`src/rtl/seg7_scan_ctrl.sv`:
```
// Time-multiplexed scan controller for a common-anode 7-segment display.
// It feeds one nibble at a time to a shared decoder, blanks between digits and swaps data only at frame edges.
module seg7_scan_ctrl #(
    parameter int NDIGITS  = 4,
    parameter int PRESCALE = 50000,
    parameter int BLANK    = 16
) (
    input  logic                   clk,
    input  logic                   rst,
    input  logic [4*NDIGITS-1:0]   Value,
    input  logic [NDIGITS-1:0]     DpIn,
    input  logic                   Load,
    input  logic                   Enable,
    input  logic                   LzSuppress,
    output logic [3:0]             BinOut,
    output logic [NDIGITS-1:0]     AnOut,
    output logic                   DpOut,
    output logic                   FrameDone,
    output logic                   Pending
);

    localparam int IW = (NDIGITS > 1) ? $clog2(NDIGITS) : 1;
    localparam int CW = (PRESCALE > 1) ? $clog2(PRESCALE) : 1;

    localparam logic [IW-1:0] IDX_LAST        = IW'(NDIGITS - 1);
    localparam logic [CW-1:0] CNT_LAST        = CW'(PRESCALE - 1);
    localparam logic [CW-1:0] CNT_BLANK_LAST  = CW'(BLANK - 1);
    localparam logic [CW-1:0] CNT_DRIVE_FIRST = CW'(BLANK);

    typedef enum logic [1:0] {
        S_OFF,
        S_BLANK,
        S_DRIVE
    } state_t;

    state_t                 r_state;
    logic [IW-1:0]          r_idx;
    logic [CW-1:0]          r_cnt;
    logic [4*NDIGITS-1:0]   r_shadow_val;
    logic [NDIGITS-1:0]     r_shadow_dp;
    logic [4*NDIGITS-1:0]   r_active_val;
    logic [NDIGITS-1:0]     r_active_dp;
    logic                   r_pending;
    logic [3:0]             r_bin;
    logic [NDIGITS-1:0]     r_an;
    logic                   r_dp;
    logic                   r_frame_done;

    state_t                 w_state;
    logic [IW-1:0]          w_idx;
    logic [CW-1:0]          w_cnt;
    logic                   w_apply;
    logic                   w_wrap;
    logic [4*NDIGITS-1:0]   w_active_val;
    logic [NDIGITS-1:0]     w_active_dp;
    logic [NDIGITS-1:0]     w_supp;
    logic                   w_run;
    logic [3:0]             w_nib;
    logic                   w_show;

    // NOTE: every signal gets a default at the top of the block so no path leaves it unassigned (no latch).
    always_comb begin
        w_state = r_state;
        w_idx   = r_idx;
        w_cnt   = r_cnt;
        w_apply = 1'b0;
        w_wrap  = 1'b0;
        case (r_state)
            S_OFF: begin
                w_idx = '0;
                w_cnt = '0;
                if (Enable) begin
                    w_state = S_BLANK;
                    w_apply = r_pending;
                end
            end
            S_BLANK: begin
                if (!Enable) begin
                    w_state = S_OFF;
                    w_idx   = '0;
                    w_cnt   = '0;
                end else if (r_cnt == CNT_BLANK_LAST) begin
                    w_state = S_DRIVE;
                    w_cnt   = CNT_DRIVE_FIRST;
                end else begin
                    w_cnt = r_cnt + CW'(1);
                end
            end
            S_DRIVE: begin
                if (!Enable) begin
                    w_state = S_OFF;
                    w_idx   = '0;
                    w_cnt   = '0;
                end else if (r_cnt == CNT_LAST) begin
                    w_state = S_BLANK;
                    w_cnt   = '0;
                    if (r_idx == IDX_LAST) begin
                        w_idx   = '0;
                        w_wrap  = 1'b1;
                        w_apply = r_pending;
                    end else begin
                        w_idx = r_idx + IW'(1);
                    end
                end else begin
                    w_cnt = r_cnt + CW'(1);
                end
            end
            default: begin
                w_state = S_OFF;
                w_idx   = '0;
                w_cnt   = '0;
            end
        endcase
    end

    assign w_active_val = w_apply ? r_shadow_val : r_active_val;
    assign w_active_dp  = w_apply ? r_shadow_dp  : r_active_dp;

    // A digit is dark while it and every higher digit carry a zero nibble and no decimal point.
    always_comb begin
        w_run  = 1'b1;
        w_supp = '0;
        for (int k = NDIGITS - 1; k >= 1; k--) begin
            w_run     = w_run & (w_active_val[4*k +: 4] == 4'h0) & ~w_active_dp[k];
            w_supp[k] = LzSuppress & w_run;
        end
    end

    assign w_nib  = w_active_val[{w_idx, 2'b00} +: 4];
    assign w_show = (w_state == S_DRIVE) && !w_supp[w_idx];

    // Outputs are computed from next-state values so they line up with the state they describe.
    // NOTE: sequential state uses non-blocking assignments only; blocking here would race other always_ff blocks.
    // NOTE: shadow/active data are plain registers, not a memory, and are reset so a stale value can never be applied.
    always_ff @(posedge clk) begin
        if (rst) begin
            r_state      <= S_OFF;
            r_idx        <= '0;
            r_cnt        <= '0;
            r_shadow_val <= '0;
            r_shadow_dp  <= '0;
            r_active_val <= '0;
            r_active_dp  <= '0;
            r_pending    <= 1'b0;
            r_bin        <= 4'h0;
            r_an         <= '1;
            r_dp         <= 1'b1;
            r_frame_done <= 1'b0;
        end else begin
            r_state      <= w_state;
            r_idx        <= w_idx;
            r_cnt        <= w_cnt;
            r_active_val <= w_active_val;
            r_active_dp  <= w_active_dp;
            if (Load) begin
                r_shadow_val <= Value;
                r_shadow_dp  <= DpIn;
            end
            r_pending    <= Load | (r_pending & ~w_apply);
            r_bin        <= (w_state == S_OFF) ? 4'h0 : w_nib;
            r_an         <= w_show ? ~(NDIGITS'(1) << w_idx) : '1;
            r_dp         <= w_show ? ~w_active_dp[w_idx] : 1'b1;
            r_frame_done <= w_wrap;
        end
    end

    assign BinOut    = r_bin;
    assign AnOut     = r_an;
    assign DpOut     = r_dp;
    assign FrameDone = r_frame_done;
    assign Pending   = r_pending;

endmodule

```
`config.mk`:
```
export PLATFORM = asap7
export DESIGN_NAME = seg7_scan_ctrl
export DESIGN_NICKNAME = d
export VERILOG_FILES = /design/src/rtl/seg7_scan_ctrl.sv
export SDC_FILE = /design/constraint.sdc
export NUM_CORES = 1
export LEC_CHECK = 0
export CAP_MARGIN = 20
export CORE_ASPECT_RATIO = 1.25
export CORE_UTILIZATION = 26
export CORNER = TC
export DETAILED_ROUTE_END_ITERATION = 8
export DONT_BUFFER_PORTS = 1
export PLACE_DENSITY = 0.54
export SKIP_LAST_GASP = 1
export SYNTH_ARGS = -nofsm -noshare
export SYNTH_HDL_FRONTEND = slang
export SYNTH_SLANG_ARGS = --single-unit
```
`constraint.sdc`:
```
# times in ps, capacitances in fF
create_clock -name clk -period 420 [get_ports clk]
set_input_delay 21 -clock clk [delete_from_list [all_inputs] [get_ports clk]]
set_output_delay 21 -clock clk [all_outputs]
set_load 2 [all_outputs]
```
==> impl_metrics.py, run 1 <==
metrics = {
    "yosys": {
        "synthFlopType": "DFFHQNx1",
        "ys_types": 31,
        "synth_async_sr_flop_share": 0,
        "synth_warnings": 1,
        "syn_nets": 379,
        "ys_seq_area_frac": 0.432,
        "synth_seq_cells": 71,
        "synth.avg_cell_area_sq_um": 0.135,
        "synthCells": 354,
        "syn_area_sq_um": 47.9,
    },
    "timing": {
        "skew_ps": 5.13,
        "setup_viol": 0,
        "tightest_slew_ps": 125,
        "fin_setup_tns_ps": 0,
        "min_period_over_period": 0.935,
        "slew_viol_final": 0,
        "relSlewSlack": 0.609,
        "fmax_mhz": 2550,
        "period_needed_ps": 393,
        "whs_ps": 3.42,
        "rsz0062_at_grt": "no",
        "finalHoldViolCount": 0,
    },
    "hold_path": {
        "min_path_type": "input port to flip-flop",
        "holdPathStages": 3,
        "min_from": "Value[3]",
        "whs_endpoint": "r_shadow_val[3]",
    },
    "clock_network": {
        "clock_latency_ps": 64,
        "numCtsBuffers": 9,
        "cts_setup_buffers": 0,
        "cts_buffer_depth": 2,
        "clock_sinks": 71,
        "cts.reportedPaths.clkPinSlew_ps": 24,
        "htree_levels": 3,
        "cts_root_buffer": "BUFx4",
        "cts_tree": "done",
    },
    "placement": {
        "io_buffers": 0,
        "dpl.hpwl_um": 682,
        "gp_congestion": 0.557,
    },
    "setup_path": {
        "crit_arrival_ps": 448,
        "rrSetupSlack_ps": 27,
        "critPathBufInv": 0,
        "r2r_cells": 8,
        "max_stage_delay_ps": 76,
        "r2r-end": "r_cnt[15]",
        "cp_common_cell": "OR4x1",
        "crit_chain": "OR4x1, OR4x1, OR3x1, OR4x1, OR3x1, OR2x2, XOR2x2, AND2x4",
        "end_kind": "flip-flop",
        "path_max_fanout": 6,
        "critPathLaunchType": "flip-flop",
        "cp_slowest_cell": "DFFHQNx1",
        "cp_top_family": "simple AND/OR/NAND/NOR gates",
        "crit_required_ps": 475,
        "path_class": "flip-flop to flip-flop",
        "reg2reg_from": "r_cnt[0]",
    },
    "pwr": {
        "p_leak_nw": 48.2,
        "vdd_drop_max_v": 0.00192,
        "powerDensity_nw_per_um2": 7510,
    },
    "floorplanning": {
        "initial_core_util": 0.267,
        "die-area_sq_um": 243,
        "die_h_um": 17.2,
        "rows": 55,
        "core_area_sq_um": 180,
        "io_pins": 36,
        "dieWidth_um": 14.1,
    },
    "cells_and_area": {
        "fin_nets": 426,
        "fin_util": 0.311,
        "drive_above_1_share": 0.355,
        "antennaDiodeCount": 0,
        "syn_to_final_growth_pct": 16.7,
        "nFillCells": 828,
    },
    "drt": {
        "drc": 0,
        "wl_um": 928,
        "ant_nets": 0,
        "viasPerCell": 6.23,
        "first_pass_iters": 2,
        "wl_per_cell_um": 1.80,
        "vias": 3214,
        "drt-initial-drc-count": 42,
    },
    "global_route": {
        "grt.overflow.total": 0,
        "grt_pass1_wl_um": 1530,
        "track_usage": 0.0493,
        "grt_max_degree": 31,
        "grt_pass1_vias": 3211,
    },
    "outcome": {
        "status": "complete, no violations",
    },
    "job": {
        "maxCapViolCount": 0,
    },
}
-- placed cells by master (no fill, tap or decap), types with 9 or more instances in the layout --
cell type and instances:
DFFHQNx1 71, BUFx2 47, OR2x2 9, NOR2x1 12, AO21x1 18, AND3x1 33, NAND2x1 41, OA21x2 10
OA211x2 31, AND2x2 13, OR3x1 15, BUFx4 9, BUFx3 9, INVx1 26
-- through the flow --
stage | setup WS (ps) | std cells | cell area, sq um | power, W
floorplan | 19.0 | 354 | 47.9 | 0.000257
global placement | 31.8 | 454 | 50.5 | 0.000259
detailed placement | 28.6 | 454 | 50.5 | 0.000259
CTS | 28.9 | 516 | 55.9 | 0.000422
global route | 16.4 | 516 | 55.9 | 0.000431
finish | 27.1 | 516 | 55.9 | 0.000419
-- report_power, final --
part / switching (W) / internal (W) / leakage [nW]
Combinational: 0.0000210 / 0.0000251 / 29.8
Sequential: 0.00000599 / 0.000208 / 15.8
Clock: 0.0000701 / 0.0000890 / 2.64
Total: 0.0000971 / 0.000322 / 48.2
-- worst max path at each step --
stage | from | end | slack, ps | cells past startpoint
2_1_floorplan | r_cnt[1] | r_cnt[15] | 19 | 8
3_3_place_gp | r_cnt[0] | r_cnt[15] | 32 | 8
3_5_place_dp | r_cnt[0] | r_cnt[15] | 29 | 8
4_1_cts | r_cnt[0] | r_cnt[15] | 29 | 8
5_1_grt | r_cnt[14] | AnOut[2] | 16 | 9
6_report | r_cnt[0] | r_cnt[15] | 27 | 8
-- layer usage --
metal,routed length [um],up-vias,part of all wire,GRT usage
M5,30,0,0.032,0.0225
M4,47,28,0.051,0.0130
M1,-,1341,-,-
M7,0,-,0,0
M2,390,1753,0.42,0.108
M6,0,0,0,0
M3,459,92,0.49,0.0976
-- tightest hold or removal path, cell delays in order --
cell and delay [ps]:
BUFx2 15, OA211x2 29, BUFx2 18
-- cell families after synthesis --
logic type	after synthesis	share of synthesized area
AOI/OAI and AO/OA	85	0.210
xor gates and xnor gates	3	0.0100
buffers and inverters	46	0.0563
DFF	71	0.432
and+or+nand+nor	149	0.291
-- sequential cells by signal, summed over array words and instances, names as in the netlist --
register	flops
AnOut	4
BinOut	4
DpOut	1
FrameDone	1
Pending	1
r_active_dp	4
r_active_val	16
r_cnt	16
r_idx	2
r_shadow_dp	4
r_shadow_val	16
r_state	2
-- cells in the mapped netlist, drive strengths merged (2+ instances only) --
cell    instances  area [sq um]
NAND2          41          3.59
AND4            8         0.816
AOI211          4         0.700
OR5             3         0.350
OA211          31          3.62
OAI21           6         0.700
AND2           14          1.28
DFFHQN         71          20.7
AOI21           8         0.933
BUF            20          1.56
AO22            2         0.262
AND5            3         0.350
OR2             9         0.787
AO21           18          1.57
NOR3            6         0.962
OR3            15          1.31
AND3           33          2.89
INV            26          1.14
AO31            3         0.700
NOR2           12          1.05
OA21           10          1.02
XOR2            2         0.321
OR4             4         0.408
-- layout make-up --
| class | instances | area (sq um) | area share |
|---|---|---|---|
| tap | 110 | 3.21 | 0.0574 |
| sequential | 71 | 20.7 | 0.371 |
| clock buffer | 16 | 2.04 | 0.0365 |
| inverter | 26 | 1.14 | 0.0204 |
| timing repair buffer | 56 | 4.29 | 0.0767 |
| multi-input combinational | 237 | 24.5 | 0.438 |
-- timing repair --
item,in CTS,in global routing
hold buffers,46,0
resized for setup,0,0
hold endpoints to repair,46,0
endpoints found under the setup margin,0,0
No activity file was read; power rests on OpenSTA's default activity.
==> inputs of run 2 (changes only) <==
--- a/config.mk
+++ b/config.mk
@@ -7,11 +7,11 @@
 export LEC_CHECK = 0
 export CAP_MARGIN = 20
 export CORE_ASPECT_RATIO = 1.25
-export CORE_UTILIZATION = 26
+export CORE_UTILIZATION = 35
 export CORNER = TC
 export DETAILED_ROUTE_END_ITERATION = 8
 export DONT_BUFFER_PORTS = 1
-export PLACE_DENSITY = 0.54
+export PLACE_DENSITY = 0.63
 export SKIP_LAST_GASP = 1
 export SYNTH_ARGS = -nofsm -noshare
 export SYNTH_HDL_FRONTEND = slang
==> run 2 against run 1 <==
  * Fmax increased by 1.3%
  * Count of clock-buffer cells in the layout decreased by 1
  * Die area decreased by 23%
  * Sequential power about the same
  * Utilization increased by 9.8 points
  * Design area decreased by 1.1%
  * First-iteration DRC count increased by 100%
  * Via count increased by 2.3%
  * Cell count decreased by 2.7%
==> impl_metrics.py, run 2 (same netlist as run 1, synthesis figures left out) <==
metrics = {
    "drt": {
        "viasPerCell": 6.55,
        "drt-initial-drc-count": 84,
        "first_pass_iters": 4,
        "vias": 3288,
        "wl_per_cell_um": 1.79,
        "drc": 0,
        "ant_nets": 0,
        "wl_um": 897,
    },
    "pwr": {
        "sw_frac_of_total": 0.237,
        "power_switching_w": 0.0000955,
        "powerDensity_nw_per_um2": 7300,
        "p_leak_nw": 47.9,
        "power.internal_w": 0.000308,
        "total_power_w": 0.000403,
        "power.share.sequential": 0.531,
        "vdd_drop_max_v": 0.00171,
        "pwr-share-comb": 0.115,
        "clockPowerShare": 0.355,
    },
    "clock_network": {
        "clock_latency_ps": 63,
        "post_cts_resized": 0,
        "cts.reportedPaths.clkPinSlew_ps": 23,
        "cts_buffer_depth": 2,
        "numCtsBuffers": 9,
        "htree_levels": 3,
        "cts_tree": "done",
        "clock_sinks": 71,
        "cts_root_buffer": "BUFx4",
        "cts_setup_buffers": 0,
    },
    "global_route": {
        "track_usage": 0.0601,
        "grt_pass1_wl_um": 1440,
        "grt_pass1_vias": 3156,
        "grt.overflow.total": 0,
        "grt_max_degree": 35,
    },
    "timing": {
        "setup_viol": 0,
        "rsz0062_at_grt": "no",
        "tightest_slew_ps": 130,
        "min_period_over_period": 0.924,
        "period_needed_ps": 388,
        "finalHoldViolCount": 0,
        "slew_viol_final": 0,
        "fin_setup_tns_ps": 0,
        "skew_ps": 4.26,
        "fmax_mhz": 2580,
        "relSlewSlack": 0.595,
    },
    "floorplanning": {
        "io_pins": 36,
        "rows": 48,
        "initial_core_util": 0.354,
        "core_area_sq_um": 135,
        "dieWidth_um": 12.5,
        "die_h_um": 15.1,
        "die-area_sq_um": 188,
    },
    "placement": {
        "dpl.hpwl_um": 645,
        "place_inst": 441,
        "gp_congestion": 0.567,
        "io_buffers": 0,
    },
    "cells_and_area": {
        "final_common_cell": "DFFHQNx1",
        "syn_to_final_growth_pct": 15.4,
        "reg.largest.list": "r_active_val x16, r_cnt x16, r_shadow_val x16",
        "antennaDiodeCount": 0,
        "instances_no_fill": 502,
        "final_cell_mix": "71 x DFFHQNx1, 46 x BUFx2, 41 x NAND2x1",
        "fin_nets": 426,
        "drive_above_1_share": 0.355,
    },
    "hold_path": {
        "min_path_type": "input port to flip-flop",
    },
    "setup_path": {
        "max_stage_delay_ps": 69,
        "end_kind": "flip-flop",
        "critPathLaunchType": "flip-flop",
        "crit_required_ps": 472,
        "path_class": "flip-flop to flip-flop",
        "cp_slowest_cell": "DFFHQNx1",
        "crit_chain": "OR4x1, OR4x1, OR3x1, OR4x1, OR3x1, OR2x2, XOR2x2, AND2x4",
        "path_max_fanout": 4,
        "cp_common_cell": "OR4x1",
        "crit_arrival_ps": 440,
    },
    "outcome": {
        "status": "complete, no violations",
    },
    "job": {
        "maxCapViolCount": 0,
    },
}
[run 2: cell type report]
type / count / area (sq um)
clock buffers: 15 / 1.75
clock inverters: 1 / 0.0729
fillers: 680 / 79.8
inverters: 26 / 1.14
multi-input cells: 237 / 24.5
flip-flops and latches: 71 / 20.7
well taps: 96 / 2.80
repair buffers: 56 / 4.30
[run 2: worst paths after layout]
path | start | end | slack (ps) | cells after the start
worst max-delay path | r_cnt[2] | r_cnt[15] | 32 | 8
worst min-delay path | rst | r_active_val[1] | 1 | 2
worst max register to register | r_cnt[2] | r_cnt[15] | 32 | 8
worst min register to register | r_active_val[1] | r_active_val[1] | 62 | 1
[run 2: per-stage QoR]
step	hold slack, ps	utilization	setup WS (ps)	instance area, sq um
2_1_floorplan	40.1	-	19.0	47.9
3_3_place_gp	20.3	0.371	40.0	50.1
3_5_place_dp	20.0	0.371	35.4	50.1
4_1_cts	0.168	0.409	32.7	55.2
5_1_grt	0.598	0.409	22.2	55.2
6_report	1.23	0.409	32.0	55.2
[run 2: timing repair]
action	4_1_cts	5_1_grt
setup endpoints to repair	0	0
hold endpoints to repair	45	0
hold buffers	45	0
[run 2: power groups by stage]
stage / sequential [W] / clock (W) / combinational (W)
3_3_place_gp: 0.000222 / 0 / 0.0000369
2_1_floorplan: 0.000221 / 0 / 0.0000355
4_1_cts: 0.000214 / 0.000145 / 0.0000462
3_5_place_dp: 0.000222 / 0 / 0.0000370
5_1_grt: 0.000215 / 0.000151 / 0.0000484
6_report: 0.000214 / 0.000143 / 0.0000462
[run 2: worst max-delay path, delay by kind of cell, from the launching register on]
| kind | cells | cell delay, ps |
|---|---|---|
| simple gates | 7 | 273 |
| xor+xnor | 1 | 35 |
| flops | 1 | 69 |
[run 2: routing by layer]
layer	up-vias	share of wire	wire (um)	track usage
M1	1341	-	-	-
M2	1774	0.39	346	0.127
M3	146	0.52	469	0.126
M4	27	0.061	55	0.0172
M5	0	0.029	26	0.0212
M6	0	0	0	0
M7	-	0	0	0
